## src/rtl/redas_ctrl_pkg.sv

```systemverilog
// Shared types, broadcast mode constants and phase-length helpers for the
// ReDAS roundabout array dataflow controller.
package redas_ctrl_pkg;

  typedef enum logic [1:0] {
    RA_WEIGHT_STATIONARY = 2'd0,
    RA_OUTPUT_STATIONARY = 2'd1,
    RA_INPUT_STATIONARY  = 2'd2
  } redas_pe_roundabout_e;

  typedef enum logic [2:0] {
    ST_IDLE    = 3'd0,
    ST_CONFIG  = 3'd1,
    ST_PRELOAD = 3'd2,
    ST_COMPUTE = 3'd3,
    ST_DRAIN   = 3'd4,
    ST_DONE    = 3'd5
  } ctrl_state_e;

  localparam int unsigned DMM_W = 4;
  localparam int unsigned CPM_W = 5;

  localparam logic [DMM_W-1:0] DMM_PASS   = 4'b1111;
  localparam logic [CPM_W-1:0] CPM_BYPASS = 5'b11000;

  typedef struct packed {
    logic [DMM_W-1:0] dmm;
    logic [CPM_W-1:0] cpm;
  } mode_cfg_t;

  localparam mode_cfg_t MODE_IDLE = '{dmm: DMM_PASS, cpm: CPM_BYPASS};

  // Per-dataflow broadcast mode table; the illegal encoding maps to idle.
  function automatic mode_cfg_t mode_lookup(input redas_pe_roundabout_e df);
    mode_cfg_t m;
    case (df)
      RA_WEIGHT_STATIONARY: m = '{dmm: 4'b1111, cpm: 5'b00011};
      RA_OUTPUT_STATIONARY: m = '{dmm: 4'b0101, cpm: 5'b00101};
      RA_INPUT_STATIONARY:  m = '{dmm: 4'b1010, cpm: 5'b00111};
      default:              m = MODE_IDLE;
    endcase
    return m;
  endfunction

  function automatic logic [31:0] preload_len(input int unsigned dim);
    return 32'(dim);
  endfunction

  // Reduction length plus skew fill and flush across the array.
  function automatic logic [31:0] compute_len(input logic [31:0] k, input int unsigned dim);
    return k + 32'(2 * dim) - 32'd2;
  endfunction

  function automatic logic [31:0] drain_len(input int unsigned dim);
    return 32'(dim);
  endfunction

endpackage

```

## src/rtl/redas_phase_counter.sv

```systemverilog
// Loadable down-counter that times each controller phase; saturates at zero.
module redas_phase_counter #(
  parameter int unsigned CNT_W = 17
) (
  input  logic             clk,
  input  logic             rst_n,
  input  logic             load,
  input  logic             en,
  input  logic [CNT_W-1:0] load_val,
  output logic [CNT_W-1:0] count,
  output logic             zero_c
);

  logic [CNT_W-1:0] cnt_q;
  logic [CNT_W-1:0] cnt_d;

  always_comb begin
    cnt_d = cnt_q;
    if (load) begin
      cnt_d = load_val;
    end else if (en && (cnt_q != '0)) begin
      cnt_d = cnt_q - CNT_W'(1);
    end
  end

  always_ff @(posedge clk or negedge rst_n) begin
    if (!rst_n) begin
      cnt_q <= '0;
    end else begin
      cnt_q <= cnt_d;
    end
  end

  assign count  = cnt_q;
  assign zero_c = (cnt_q == '0);

endmodule

```

## src/rtl/redas_dataflow_controller.sv

```systemverilog
// Sequences one roundabout PE array tile operation and drives the array-wide
// broadcast controls plus edge-feeder pacing and underrun detection.
module redas_dataflow_controller
  import redas_ctrl_pkg::*;
#(
  parameter int unsigned ARRAY_DIM = 8,
  parameter int unsigned K_WIDTH   = 16
) (
  input  logic               clk,
  input  logic               rst_n,
  input  logic               cmd_valid,
  output logic               cmd_ready,
  input  logic [1:0]         cmd_dataflow,
  input  logic [K_WIDTH-1:0] cmd_k_len,
  input  logic               abort,
  input  logic               feed_valid,
  output logic [DMM_W-1:0]   data_movement_mode,
  output logic [CPM_W-1:0]   calculation_pattern_mode,
  output logic               enable_right_angle_movement,
  output logic               store_stationary,
  output logic               feed_req,
  output logic               drain_valid,
  output logic               busy,
  output logic               done,
  output logic               err_underrun,
  output logic               err_cmd
);

  localparam int unsigned CNT_W = K_WIDTH + 1;

  localparam logic [CNT_W-1:0] PRELOAD_LAST = CNT_W'(preload_len(ARRAY_DIM) - 32'd1);
  localparam logic [CNT_W-1:0] DRAIN_LAST   = CNT_W'(drain_len(ARRAY_DIM) - 32'd1);
  // While the count is at or above this, the next COMPUTE cycle still feeds.
  localparam logic [CNT_W-1:0] FEED_THR     = CNT_W'(2 * ARRAY_DIM - 1);

  ctrl_state_e          state_q, state_d;
  redas_pe_roundabout_e df_q, df_d;
  logic [K_WIDTH-1:0]   k_q, k_d;
  logic                 ill_q, ill_d;
  mode_cfg_t            mode_q, mode_d;
  logic                 cmd_ready_q, cmd_ready_d;
  logic                 busy_q, busy_d;
  logic                 done_q, done_d;
  logic                 feed_q, feed_d;
  logic                 store_q, store_d;
  logic                 drain_q, drain_d;
  logic                 err_und_q, err_und_d;
  logic                 err_cmd_q, err_cmd_d;

  logic                 cnt_load;
  logic [CNT_W-1:0]     cnt_load_val;
  logic [CNT_W-1:0]     cnt;
  logic                 cnt_zero_c;
  logic                 cmd_illegal_c;
  logic [CNT_W-1:0]     compute_last_c;

  assign cmd_illegal_c  = (cmd_dataflow == 2'd3) || (cmd_k_len == '0);
  assign compute_last_c = CNT_W'(compute_len(32'(k_q), ARRAY_DIM) - 32'd1);

  redas_phase_counter #(.CNT_W(CNT_W)) u_phase_counter (
    .clk      (clk),
    .rst_n    (rst_n),
    .load     (cnt_load),
    .en       (1'b1),
    .load_val (cnt_load_val),
    .count    (cnt),
    .zero_c   (cnt_zero_c)
  );

  // Next state, command capture and next values of every registered output.
  always_comb begin
    state_d      = state_q;
    df_d         = df_q;
    k_d          = k_q;
    ill_d        = ill_q;
    mode_d       = mode_q;
    err_cmd_d    = err_cmd_q;
    err_und_d    = err_und_q | (feed_q & ~feed_valid);
    cnt_load_val = '0;

    case (state_q)
      ST_IDLE: begin
        if (cmd_valid && cmd_ready_q) begin
          state_d   = ST_CONFIG;
          df_d      = redas_pe_roundabout_e'(cmd_dataflow);
          k_d       = cmd_k_len;
          ill_d     = cmd_illegal_c;
          err_cmd_d = cmd_illegal_c;
          err_und_d = 1'b0;
          mode_d    = cmd_illegal_c ? MODE_IDLE
                                    : mode_lookup(redas_pe_roundabout_e'(cmd_dataflow));
        end
      end
      ST_CONFIG: begin
        if (ill_q) begin
          state_d = ST_DONE;
        end else if (df_q == RA_OUTPUT_STATIONARY) begin
          state_d      = ST_COMPUTE;
          cnt_load_val = compute_last_c;
        end else begin
          state_d      = ST_PRELOAD;
          cnt_load_val = PRELOAD_LAST;
        end
      end
      ST_PRELOAD: begin
        if (cnt_zero_c) begin
          state_d      = ST_COMPUTE;
          cnt_load_val = compute_last_c;
        end
      end
      ST_COMPUTE: begin
        if (cnt_zero_c) begin
          if (df_q == RA_OUTPUT_STATIONARY) begin
            state_d      = ST_DRAIN;
            cnt_load_val = DRAIN_LAST;
          end else begin
            state_d = ST_DONE;
          end
        end
      end
      ST_DRAIN: begin
        if (cnt_zero_c) begin
          state_d = ST_DONE;
        end
      end
      ST_DONE:  state_d = ST_IDLE;
      default:  state_d = ST_IDLE;
    endcase

    if (abort && (state_q != ST_IDLE)) begin
      state_d = ST_IDLE;
    end

    cnt_load = (state_d != state_q);
    if (state_d == ST_IDLE) begin
      mode_d = MODE_IDLE;
    end

    cmd_ready_d = (state_d == ST_IDLE);
    busy_d      = (state_d != ST_IDLE);
    done_d      = (state_d == ST_DONE);
    drain_d     = (state_d == ST_DRAIN);
    store_d     = (state_d == ST_PRELOAD) ||
                  ((state_d == ST_COMPUTE) && (df_d == RA_OUTPUT_STATIONARY));
    // Entering COMPUTE always feeds (k >= 1); afterwards feed while inside the first k cycles.
    feed_d      = (state_d == ST_PRELOAD) ||
                  ((state_d == ST_COMPUTE) && ((state_q != ST_COMPUTE) || (cnt >= FEED_THR)));
  end

  always_ff @(posedge clk or negedge rst_n) begin
    if (!rst_n) begin
      state_q     <= ST_IDLE;
      df_q        <= RA_WEIGHT_STATIONARY;
      k_q         <= '0;
      ill_q       <= 1'b0;
      mode_q      <= MODE_IDLE;
      cmd_ready_q <= 1'b0;
      busy_q      <= 1'b0;
      done_q      <= 1'b0;
      feed_q      <= 1'b0;
      store_q     <= 1'b0;
      drain_q     <= 1'b0;
      err_und_q   <= 1'b0;
      err_cmd_q   <= 1'b0;
    end else begin
      state_q     <= state_d;
      df_q        <= df_d;
      k_q         <= k_d;
      ill_q       <= ill_d;
      mode_q      <= mode_d;
      cmd_ready_q <= cmd_ready_d;
      busy_q      <= busy_d;
      done_q      <= done_d;
      feed_q      <= feed_d;
      store_q     <= store_d;
      drain_q     <= drain_d;
      err_und_q   <= err_und_d;
      err_cmd_q   <= err_cmd_d;
    end
  end

  assign cmd_ready                   = cmd_ready_q;
  assign data_movement_mode          = mode_q.dmm;
  assign calculation_pattern_mode    = mode_q.cpm;
  assign enable_right_angle_movement = drain_q;
  assign drain_valid                 = drain_q;
  assign store_stationary            = store_q;
  assign feed_req                    = feed_q;
  assign busy                        = busy_q;
  assign done                        = done_q;
  assign err_underrun                = err_und_q;
  assign err_cmd                     = err_cmd_q;

endmodule

```

## config.mk

```make
export PLATFORM = ihp-sg13g2
export DESIGN_NAME = redas_dataflow_controller
export DESIGN_NICKNAME = d
export VERILOG_FILES = /design/src/rtl/redas_ctrl_pkg.sv /design/src/rtl/redas_phase_counter.sv /design/src/rtl/redas_dataflow_controller.sv
export SDC_FILE = /design/constraint.sdc
export NUM_CORES = 1
export LEC_CHECK = 0
export BUFFER_PORTS_ARGS = -buffer_cell sg13g2_buf_2
export CELL_PAD_IN_SITES_DETAIL_PLACEMENT = 1
export CELL_PAD_IN_SITES_GLOBAL_PLACEMENT = 2
export CORE_ASPECT_RATIO = 1.1
export CORE_UTILIZATION = 35
export DETAILED_ROUTE_END_ITERATION = 8
export GPL_ROUTABILITY_DRIVEN = 1
export HOLD_SLACK_MARGIN = 0.12
export PLACE_DENSITY_LB_ADDON = 0.3
export SLEW_MARGIN = 20
export SYNTH_ARGS = -nofsm -noshare
export SYNTH_HDL_FRONTEND = slang
export SYNTH_SLANG_ARGS = --single-unit
```

## constraint.sdc

```tcl
create_clock -name clk -period 1.1 [get_ports clk]
set_input_delay 0.165 -clock clk [delete_from_list [all_inputs] [get_ports clk]]
set_output_delay 0.165 -clock clk [all_outputs]
set_load 0.01 [all_outputs]
```

# --- After elaboration in Yosys (flattened, before gate mapping) ---
# Index checks and enable logic that the tools add are counted.
totals:
  inputBits: 23
  register_bits: 55
  elab_cells: 84
op_classes:
  n_addsub: 4
  muxes: 26
  eq_ne: 15
  reduce_logical: 21
  bitwise: 3
  n_lt_le_gt_ge: 1
ops:
  columns: ["cell", "n"]
  rows:
  - ["17-bit 2-to-1 mux", 5]
  - ["17-bit one-hot mux with 3 select lines", 1]
  - ["9-bit 2-to-1 mux", 4]
  - ["17-bit by 2-bit subtractor with 17-bit output, second input constant", 2]
  - ["9-bit one-hot mux with 3 select lines", 1]
  - ["3-bit 2-to-1 mux", 8]
  - ["16-bit by 5-bit adder with 17-bit output, second input constant", 1]
  - ["17-bit by 4-bit >= comparator with 1-bit output, second input constant", 1]
  - ["17-bit logical NOT", 1]
  - ["17-bit nonzero test", 1]
  - ["17-bit by 1-bit subtractor with 17-bit output, second input constant", 1]
  - ["16-bit logical NOT", 1]
  - ["3-bit one-hot mux with 5 select lines", 1]
  - ["3-bit by 2-bit == test with 1-bit output, second input constant", 4]
  - ["3-bit == test, second input constant", 3]
  - ["2-bit by 1-bit == test with 1-bit output, second input constant", 3]
  - ["3-bit logical NOT", 2]
  - ["2-bit nonzero test", 3]
  - ["3-bit nonzero test", 2]
  - ["2-bit == test, second input constant", 2]
  - ["1-bit logical AND", 4]
  - ["1-bit logical OR", 4]
  - ["1-bit 2-to-1 mux", 4]
  - ["2-bit 2-to-1 mux", 2]
  - ["8 further kinds", 9]

# --- Depth between registers and ports, before layout ---
# Gate-level depths: netlist (run 1).
logic_depth:
  word_depth: 8
  ltp_mapped: 9

# --- By module ---
# Synthesis (run 1) repeated with hierarchy kept, for this count alone.
unflattened:
  hier_cells: 321
  hier_area_um2: 5370.3
modules_own_cells:
  columns: ["module", "instances", "area_per_inst_um2", "seq_area_each_um2", "cells_per_inst"]
  rows:
  - ["redas_dataflow_controller", 1, 3583.4, 1714.6, 209]
  - ["redas_phase_counter", 1, 1786.9, 832.8, 112]

# --- Worst setup path after synthesis (run 1) ---
# No wires, ideal clock.
synth_path:
  kind: "register to register"
  from: "register u_phase_counter.cnt_q[3], in the netlist u_phase_counter.count[3]"
  to: "register u_phase_counter.cnt_q[8], in the netlist u_phase_counter.count[8]"
  setup_ns: 0.120
  path_stages_with_launch: 9
  arrival_ns: 1.130
  slack_ns: -0.150
  path_cell_list: "dfrbpq_1 or4_1 nor4_2 and2_1 a22oi_1 buf_4 buf_16 a22oi_1 nor2_1"
synth_between:
  elab_chain_len: 6
  elab_cells_between_ends: 14
  classes_between: "add/sub: 1; eq/ne: 1; mux: 9; reduce/logical: 3"
synth_lines:
  columns: ["element", "line_no", "rtl"]
  rows:
  - ["from (decl)", "redas_phase_counter.sv:14", "logic [CNT_W-1:0] cnt_q;"]
  - ["from (signal assigned)", "redas_phase_counter.sv:30", "cnt_q <= cnt_d;"]
  - ["17-bit logical NOT", "redas_phase_counter.sv:35", "assign zero_c = (cnt_q == '0);"]
  - ["3-bit 2-to-1 mux (on tied branches)", "redas_dataflow_controller.sv:122, redas_dataflow_controller.sv:106, redas_dataflow_controller.sv:112", null]
  - ["3-bit one-hot mux with 5 select lines", "redas_dataflow_controller.sv:81", "case (state_q)"]
  - ["3-bit 2-to-1 mux", "redas_dataflow_controller.sv:130", "if (abort && (state_q != ST_IDLE)) begin"]
  - ["3-bit inequality test", "redas_dataflow_controller.sv:134", "cnt_load = (state_d != state_q);"]
  - ["17-bit 2-to-1 mux / 2-bit nonzero test (equally long branches)", null, null]
# Several ways; a longest one is shown, not always the timed one. The select of a mux whose other input is x is not followed.
# A chain may end at the register's enable or synchronous reset.

# --- Worst setup path in the final report (run 1) ---
layout_path:
  from: "register u_phase_counter.cnt_q[2], in the netlist u_phase_counter.count[2]"
  to: "register u_phase_counter.cnt_q[7], in the netlist u_phase_counter.count[7]"
# Same word-level chain as after synthesis.

==> results of run 1 <==
==> flip-flops by register name (all words and copies together) (netlist names) <==
| name | flops |
|---|---|
| drain_valid | 1 |
| busy | 1 |
| data_movement_mode | 2 |
| calculation_pattern_mode | 4 |
| u_phase_counter.count | 17 |
| state_q | 3 |
| df_q | 2 |
| feed_req | 1 |
| k_q | 16 |
| err_underrun | 1 |
| err_cmd | 1 |
| done | 1 |
| cmd_ready | 1 |
| store_stationary | 1 |
==> per-layer routing <==
metal	track usage (%)	up-vias	part of all wire, %
Metal5	0	-	0
Metal4	0	0	0.71
Metal3	8.85	18	41
Metal2	15.2	1095	58
Metal1	-	1365	-
==> logic make-up after synthesis <==
kind of cell	synth area share, %
AOI/OAI and AO/OA	8.09
xor gates and xnor gates	7.64
buffers and inverters	5.84
DFF	49.7
muxes	5.66
and+or+nand+nor	23.1
==> metrics by stage <==
step | setup slack, ns | util, % | instances
final | -0.181 | 46.2 | 443
after global routing | -0.266 | 46.2 | 443
after CTS | -0.156 | 44.6 | 434
after detailed placement | -0.230 | 41.8 | 404
after global placement | -0.156 | 41.8 | 404
after floorplan | -0.138 | - | 292
==> cells in the mapped netlist <==
library cell | instances | area [sq um]
nor3_1 | 8 | 72.6
a22oi_1 | 20 | 217
nor4_2 | 5 | 109
buf_1 | 6 | 43.5
nand2_1 | 24 | 174
buf_16 | 1 | 45.4
and3_1 | 1 | 12.7
xnor2_1 | 18 | 261
a21o_1 | 2 | 25.4
dfrbpq_1 | 52 | 2550
or2_1 | 3 | 27.2
buf_4 | 3 | 43.5
nor2_1 | 20 | 145
o21ai_1 | 14 | 127
or3_1 | 2 | 25.4
mux2_1 | 16 | 290
nand3b_1 | 2 | 25.4
a21oi_1 | 5 | 45.4
nand4_1 | 10 | 109
or4_1 | 1 | 14.5
nor2b_1 | 10 | 90.7
and4_1 | 4 | 58.1
and2_1 | 10 | 90.7
nand2_2 | 1 | 10.9
xor2_1 | 9 | 131
nand3_1 | 13 | 118
buf_2 | 3 | 27.2
nor4_1 | 6 | 65.3
nand2b_1 | 4 | 36.3
buf_8 | 2 | 47.2
inv_1 | 17 | 92.5
==> power breakdown <==
group | internal (W) | switching, W | total (W)
registers | 0.00363 | 0.000301 | 0.00393
logic | 0.00194 | 0.00185 | 0.00380
clock network | 0.000312 | 0.000392 | 0.000704
total | 0.00588 | 0.00255 | 0.00843
==> area by class of cell <==
| cell class | instances | area [sq um] | area share, % |
|---|---|---|---|
| Clock inverter | 4 | 21.8 | 0.329 |
| Multi-Input combinational cell | 208 | 2370 | 35.8 |
| Clock buffer | 9 | 131 | 1.97 |
| Inverter | 17 | 92.5 | 1.40 |
| Sequential cell | 52 | 2560 | 38.7 |
| Timing Repair Buffer | 153 | 1440 | 21.8 |
==> worst max-delay path, delay by kind of cell (launching register included) <==
kind / cells / cell delay, ns
AOI/OAI and AO/OA: 1 / 0.10
buffers and inverters: 2 / 0.18
xor gates and xnor gates: 1 / 0.18
DFF: 1 / 0.19
and+or+nand+nor: 4 / 0.50
==> repair_timing <==
action / in CTS / in global routing
endpoints found under the setup margin: 40 / 48
hold buffers: 3 / 4
setup buffers: 14 / 7
cloned: 0 / 0
resized for setup: 20 / 25
pin swaps: 12 / 19
endpoints found under the hold margin: 3 / 4
==> worst max path at each step <==
stage                                   startpoint                        to  slack [ns]  cells after the start
after global placement    u_phase_counter.count[3]               drain_valid       -0.16                      7
after floorplan           u_phase_counter.count[3]  u_phase_counter.count[3]       -0.14                      8
after CTS                 u_phase_counter.count[3]          store_stationary       -0.16                      7
final                     u_phase_counter.count[2]  u_phase_counter.count[7]       -0.18                      8
after detailed placement  u_phase_counter.count[3]          store_stationary       -0.23                      7
after global routing      u_phase_counter.count[3]  u_phase_counter.count[3]       -0.27                      8
==> metrics, run 1 <==
fraction of layout instances using a drive strength above 1=around 26%; vias in the first global route=approximately 2,600; total gr overflow=0; wire per inst=23.6 microns; Layout area overhead=29.0%; final antenna-violating net count=0; Final Total Pwr=0.00843 W; final setup TNS=-3.60 ns; Hold Crit Depth=2; total CTS buffers=9; ordered list of cells on the worst path=buf_4 > nor4_2 > nand2_2 > buf_1 > nor2_1 > xnor2_1 > a22oi_1 > nor2_1; Reg clk slew, reported paths=0.05 ns; nature of the critical path endpoint=flip-flop; flops & latches, synth=52; routed wire length=10,400 microns; Die ar.=~24,000 sq um; Max Cap Viol=0; IO Port Bufs=40; Mapped Area=5130 sq um; critical path required time=between 1 and 1.5 ns; commonest non-fill, non-tap cell in the layout=buf_1; Pleak=474 nW; register area share after synthesis=49.7%; fin nets=about 460; Gate Count Post-Synth=292; min cycle time layout=approximately 1.3 ns; num tapcells=0; vias=2,478; violated checks=negative setup slack; hold endpoint=k_q[7]; design area=6620 sq um; clk_skew=~0.012 ns; Metal3 wire length=approximately 4300 microns; worst-path maximum fanout=4; RR Startpoint=u_phase_counter.count[2]; critical path class=reg2reg; syn avg cell area=about 18 sq um; GPL Wtd Cong=0.483; Metal2 WL=6110 microns; post-synth cell types=31; Hold Path Origin=cmd_k_len[7]; worst reg2reg path depth=8; first-pass GRT wire length=16,100 microns; Area after DPL=5970 sq um; Fin Hold WS=0.136 ns; DIE WIDTH=between 150 and 200 microns; Hold WC Path Type=in2reg; syn nets=315; final hold violation count=0; Arr. time, crit path=1.39 ns; Vias/cell=5.59; clk sink count=52; wire length on Metal4=74 microns; Slew @ Worst Pin=0.246 ns; Slew headroom=between 90% and 100%; RSZ-0062 raised after global routing=yes; final worst setup slack=-0.181 ns; status=finished with violations; CP max stage delay=0.22 ns; cell area power density=around 1300 nW/um^2; # rows=33; largest net degree at the start of global routing=9; DR DRC count=0; CTS root buf=buf_4; Worst path slowest cell=nor4_2; router iterations before antenna repair=4; Longest Clk Path Bufs=2; reg-to-reg endpoint=u_phase_counter.count[7]; number of antenna cells inserted=0; Skew-Pair Late Insertion Delay=0.23 ns; core area=about 14,000 sq um; CTS tree=done; Slew Limit Fails=0; final setup fails=34; period utilization=116%; Critical Path Source Type=flip-flop; max-fanout violation count=0; synth warn=1; I/O pins=41; Top cell by count, worst path=nor2_1; Overall Global Routing Usage=5.86%; Iter 0 DRT Violations=between 90 and 100; initial antenna violation count=0; most frequent cells in the layout=buf_1 (75), buf_2 (59), dfrbpq_1 (45), inv_1 (21), a22oi_1 (20); initial core utilization=between 30% and 40%; H-tree lvl count=3; r2r setup slk=-0.18 ns; DP HPWL=8280 microns; # fillers=1,030; maximum vdd drop=11,900 uV; fmax=~800 MHz; Die Ht=162 microns
Note: power is estimated with default switching activity, not from simulation.
==> run 2, diff against run 1 <==
- REMOVE_ABC_BUFFERS: unset -> 1
==> metrics, run 2 (synthesized netlist as in run 1, its figures left out) <==
Max Cap Viol=0; logic gate share of total power=45.6%; Layout area overhead=31.1%; max reg flops=17; worst-path maximum fanout=7; final setup fails=23; largest net degree at the start of global routing=9; Slew Limit Fails=0; min cycle time layout=1.24 ns; I/O pins=41; initial core utilization=35.8%; final hold violation count=0; Die ar.=between 20,000 and 25,000 sq um; core area=between 10,000 and 15,000 sq um; final worst setup slack=-0.138 ns; DR DRC count=0; DP HPWL=8610 microns; Die Ht=162 microns; Metal3 wire length=roughly 4500 microns; Internal Power=0.00590 W; cell area power density=1260 nW/um^2; status=finished with violations; Hold WC Path Type=in2reg; fmax=approximately 810 MHz; Longest Clk Path Bufs=2; RSZ-0062 raised after global routing=yes; routed wire length=10,800 microns; vias=roughly 2,500; Metal2 WL=~6200 microns; maximum vdd drop=12,500 uV; Critical Path Source Type=flip-flop; critical path required time=~1.2 ns; final setup TNS=-2.36 ns; most frequent cells in the layout=buf_1 (92), buf_2 (55), dfrbpq_1 (48), inv_1 (21), a22oi_1 (20); max-fanout violation count=0; Iter 0 DRT Violations=82; Pleak=467 nW; Skew-Pair Late Insertion Delay=0.23 ns; first-pass GRT wire length=17,400 microns; Slew @ Worst Pin=0.218 ns; # rows=33; Fin Hold WS=0.145 ns; Switching Share=30.5%; GPL Wtd Cong=0.501; Slew headroom=91.3%; final antenna-violating net count=0; IO Port Bufs=40; clk_skew=0.00782 ns; Vias/cell=5.48; wire per inst=between 20 and 25 microns; DIE WIDTH=150 microns; clk sink count=52; fraction of layout instances using a drive strength above 1=approximately 22%; Setup WS pre-CTS=-0.150 ns; Reg clk slew, reported paths=0.05 ns; vias in the first global route=2,767; CTS root buf=buf_4; Overall Global Routing Usage=just over 6%; H-tree lvl count=3; fin nets=481; commonest non-fill, non-tap cell in the layout=buf_1; router iterations before antenna repair=4; sequential power share=between 40% and 50%; nature of the critical path endpoint=flip-flop; wire length on Metal4=84 microns; Switch Pwr=0.00260 W; total CTS buffers=9; Non-Filler Instances=460; total gr overflow=0; period utilization=113%; violated checks=negative setup slack; CTS tree=done; initial antenna violation count=0; Clk pwr share=8.5%; # fillers=1,006; Placed Cells=419; critical path class=reg2reg; Arr. time, crit path=1.35 ns; number of antenna cells inserted=0; num tapcells=0
run 2: cell count changes in the layout (fill, tap and decap cells not counted), sizes merged:
cell	change
buf	+11
dlygate4sd3	+6
run 2: worst max-delay path, cell delays in order (launching register included):
cell	delay [ns]
dfrbpq_2	0.20
or4_1	0.21
nor4_2	0.11
buf_2	0.15
and4_1	0.18
nor4_2	0.05
o21ai_1	0.11
nor2b_1	0.11
run 2: path summary, 6_finish.rpt:
kind | start | slack, ns | to | depth (start not counted)
min in group asynchronous | rst_n | 0.49 | calculation_pattern_mode[0] | 2
worst min register to register | calculation_pattern_mode[3] | 0.30 | calculation_pattern_mode[3] | 2
worst min-delay path | cmd_k_len[11] | 0.14 | k_q[11] | 2
max in group asynchronous | rst_n | 0.20 | u_phase_counter.count[8] | 4
worst max register to register | u_phase_counter.count[2] | -0.14 | store_stationary | 7
worst max-delay path | u_phase_counter.count[2] | -0.14 | store_stationary | 7
run 2: routing by layer:
layer / vias to the layer above / part of all wire [%] / GRT usage, %
Metal5: - / 0 / 0
Metal4: 0 / 0.78 / 0
Metal3: 21 / 42 / 9.67
Metal2: 1105 / 57 / 15.7
Metal1: 1393 / - / -
run 2: metrics by stage:
| step | util (%) | cell area (sq um) | power (W) |
|---|---|---|---|
| 4_1_cts | 46.2 | 6610 | 0.00848 |
| 5_1_grt | 47.0 | 6730 | 0.00912 |
| 3_5_place_dp | 42.9 | 6140 | 0.00747 |
| 6_report | 47.0 | 6730 | 0.00850 |
| 3_3_place_gp | 42.9 | 6140 | 0.00736 |
| 2_1_floorplan | - | 4920 | 0.00585 |
run 2: final cells by class:
class	count	area (sq um)	share of cell area, %
Timing Repair Buffer	170	1580	23.5
Multi-Input combinational cell	208	2350	34.9
Sequential cell	52	2550	38.0
Clock buffer	9	131	1.94
Inverter	17	92.5	1.38
Clock inverter	4	21.8	0.324
run 2: what timing repair did:
item                                    in CTS  in global routing
gates cloned                                 0                  0
pin swaps                                   15                  9
gates resized for setup                     20                  8
hold endpoints to repair                     9                  5
endpoints found under the setup margin      36                 49
hold buffers                                 8                  5
setup buffers                               13                  2
run 2: power by group through the flow:
stage	Clock, W	Combinational [W]	Sequential, W
finish	0.000721	0.00388	0.00390
global route	0.000822	0.00432	0.00397
CTS	0.000746	0.00382	0.00391
detailed placement	0	0.00354	0.00394
global placement	0	0.00345	0.00391
floorplan	0	0.00184	0.00402
==> run 3, diff against run 2 <==
--- a/config.mk
+++ b/config.mk
@@ -16,6 +16,8 @@
 export PLACE_DENSITY_LB_ADDON = 0.3
 export REMOVE_ABC_BUFFERS = 1
+export SKIP_LAST_GASP = 1
 export SLEW_MARGIN = 20
 export SYNTH_ARGS = -nofsm -noshare
 export SYNTH_HDL_FRONTEND = slang
+export SYNTH_HIERARCHICAL = 1
 export SYNTH_SLANG_ARGS = --single-unit
==> constraint.sdc (replaced) <==
create_clock -name clk -period 1.1 [get_ports clk]
set_input_delay 0.22 -clock clk [delete_from_list [all_inputs] [get_ports clk]]
set_output_delay 0.22 -clock clk [all_outputs]
set_load 0.01 [all_outputs]
==> metrics, run 3 <==
status=finished with violations; violated checks=negative setup slack; cell area power density=1320 nW/um^2; top-count cell post-synth=dfrbpq_1; Layout area overhead=31.9%; final antenna-violating net count=0; synth warn=4; Sequential cell area=2550 sq um; total CTS buffers=9; number of antenna cells inserted=0; Multi-input gate area=~2600 sq um; max reg flops=17; r2r setup slk=-0.61 ns; syn avg cell area=16.7 sq um; RSZ-0062 raised after global routing=yes; Hold WC Path Type=in2reg; CTS root buf=buf_4; min cycle time layout=1.71 ns; Longest Clk Path Bufs=2; period utilization=156%; commonest non-fill, non-tap cell in the layout=buf_1; Mapped Area=around 5400 sq um; DR DRC count=0; flops & latches, synth=52; final worst setup slack=-0.613 ns; Die ar.=25,300 sq um; Final Total Pwr=0.00934 W; wire per inst=23.5 microns; Vias/cell=5.65; Synth top area share=47.4%; # fillers=1,067; Reg clk slew, reported paths=around 0.050 ns; Most used DFF post-synth=dfrbpq_1; utilization after layout=between 40% and 50%; first-pass GRT wire length=18,600 microns; fmax=584 MHz; fraction of layout instances using a drive strength above 1=26.5%; worst reg2reg path depth=14; register area share after synthesis=47.4%; post-synth cell types=36; clk_skew=roughly 0.0057 ns; Slew headroom=90.3%; most frequent cells in the layout=buf_1 (85), buf_2 (63), dfrbpq_1 (51), o21ai_1 (29), nor2_1 (23); largest net degree at the start of global routing=9; Die Ht=165 microns; initial core utilization=35.5%; router iterations before antenna repair=4; Hold-fix buffers, CTS=0; critical path class=reg2reg; clk sink count=52; Pleak=494 nW; final setup TNS=-11.57 ns; cell taking the most area after synthesis=dfrbpq_1; # rows=34; DIE WIDTH=153 microns; Skew-Pair Late Insertion Delay=0.24 ns; vias in the first global route=just under 3,000; worst-path maximum fanout=8; Gate Count Post-Synth=321; CTS tree=done; initial antenna violation count=0; RR Startpoint=u_phase_counter/count[6]; num tapcells=0; vias=2,745; nature of the critical path endpoint=flip-flop; Commonest cells post-synth=dfrbpq_1 (52), nor2_1 (29), o21ai_1 (29), nand2_1 (26), mux2_1 (18); final hold violation count=0; critical path required time=1.22 ns; Max Cap Viol=0; Arr. time, crit path=1.84 ns; H-tree lvl count=3; CP startpoint=u_phase_counter/count[6]; Iter 0 DRT Violations=roughly 120; Overall Global Routing Usage=between 6 and 7%; design area=about 7100 sq um; core area=15,100 sq um; ranking of synthesized cells by area=dfrbpq_1 (47%), mux2_1 (6.1%), o21ai_1 (4.9%); Hold Path Origin=cmd_k_len[3]; DP HPWL=9170 microns; I/O pins=41; fin nets=between 500 and 600; Critical Path Source Type=flip-flop; total gr overflow=0; CP endpoint=u_phase_counter/count[8]; IO Port Bufs=40; Slew Limit Fails=0; Area after DPL=6510 sq um; routed wire length=11,400 microns; maximum vdd drop=a little under 9000 uV; GPL Wtd Cong=0.483; max-fanout violation count=0; final setup fails=30; Slew @ Worst Pin=0.243 ns; reg-to-reg endpoint=u_phase_counter/count[8]
==> run 3: worst min path at each step <==
stage / endpoint / slack, ns / depth (start not counted)
2_1_floorplan: data_movement_mode[2] / 0.26 / 2
3_3_place_gp: calculation_pattern_mode[1] / 0.28 / 2
3_5_place_dp: err_underrun / 0.28 / 2
4_1_cts: k_q[3] / 0.14 / 3
5_1_grt: k_q[4] / 0.12 / 3
6_report: k_q[3] / 0.15 / 3
==> run 3: area by class of cell <==
class	count	area share, %
clock inverter	4	0.307
inverter	15	1.15
timing repair buffer	166	23.2
tie	4	0.410
clock buffer	9	1.84
multi-input combinational	236	37.1
sequential	52	36.0
==> run 3: critical path, cell delays in order, from the launching register on <==
cell and delay, ns:
dfrbpq_1 0.18, or4_1 0.23, nor4_2 0.12, and2_1 0.14, buf_2 0.11, nand3_1 0.09, o21ai_1 0.08, nor3_2 0.08
a22oi_1 0.09, buf_2 0.12, buf_8 0.09, buf_16 0.08, nor2b_2 0.03, a22oi_1 0.09, o21ai_1 0.07
==> run 3: cells by family (layout without fill, tap and decap cells) <==
| kind of cell | Yosys count | in the layout | share of synthesized area [%] |
|---|---|---|---|
| muxes | 19 | 19 | 6.45 |
| and+or+nand+nor | 143 | 143 | 25.3 |
| AOI/OAI and AO/OA | 60 | 60 | 11.1 |
| buffers and inverters | 32 | 194 | 5.78 |
| other | 1 | 4 | 0.135 |
| xor gates and xnor gates | 14 | 14 | 3.78 |
| DFF | 52 | 52 | 47.4 |
==> run 3: report_power, final <==
part / total [W] / internal, W / switching, W
Sequential: 0.00386 / 0.00360 / 0.000257
Combinational: 0.00476 / 0.00257 / 0.00219
Clock: 0.000724 / 0.000313 / 0.000411
==> run 3: metrics by stage <==
step | instances | hold slack (ns) | setup WS (ns)
floorplan | 307 | 0.263 | -1.52
global placement | 460 | 0.276 | -0.641
detailed placement | 460 | 0.278 | -0.707
CTS | 484 | 0.142 | -0.543
global route | 486 | 0.125 | -0.719
finish | 486 | 0.152 | -0.613
==> run 3: routing by layer <==
metal / GRT usage (%) / wire, microns / vias up
Metal2: 18.4 / 6720 / 1218
Metal1: - / - / 1496
Metal3: 8.89 / 4550 / 29
Metal4: 0.0751 / 169 / 2
Metal5: 0 / 2 / -
==> run 3: timing repair <==
| action | 4_1_cts | 5_1_grt |
|---|---|---|
| gates resized for setup | 23 | 31 |
| endpoints found under the hold margin | 0 | 0 |
| setup buffers | 14 | 10 |
| setup endpoints to repair | 51 | 51 |
| pin swaps | 12 | 9 |
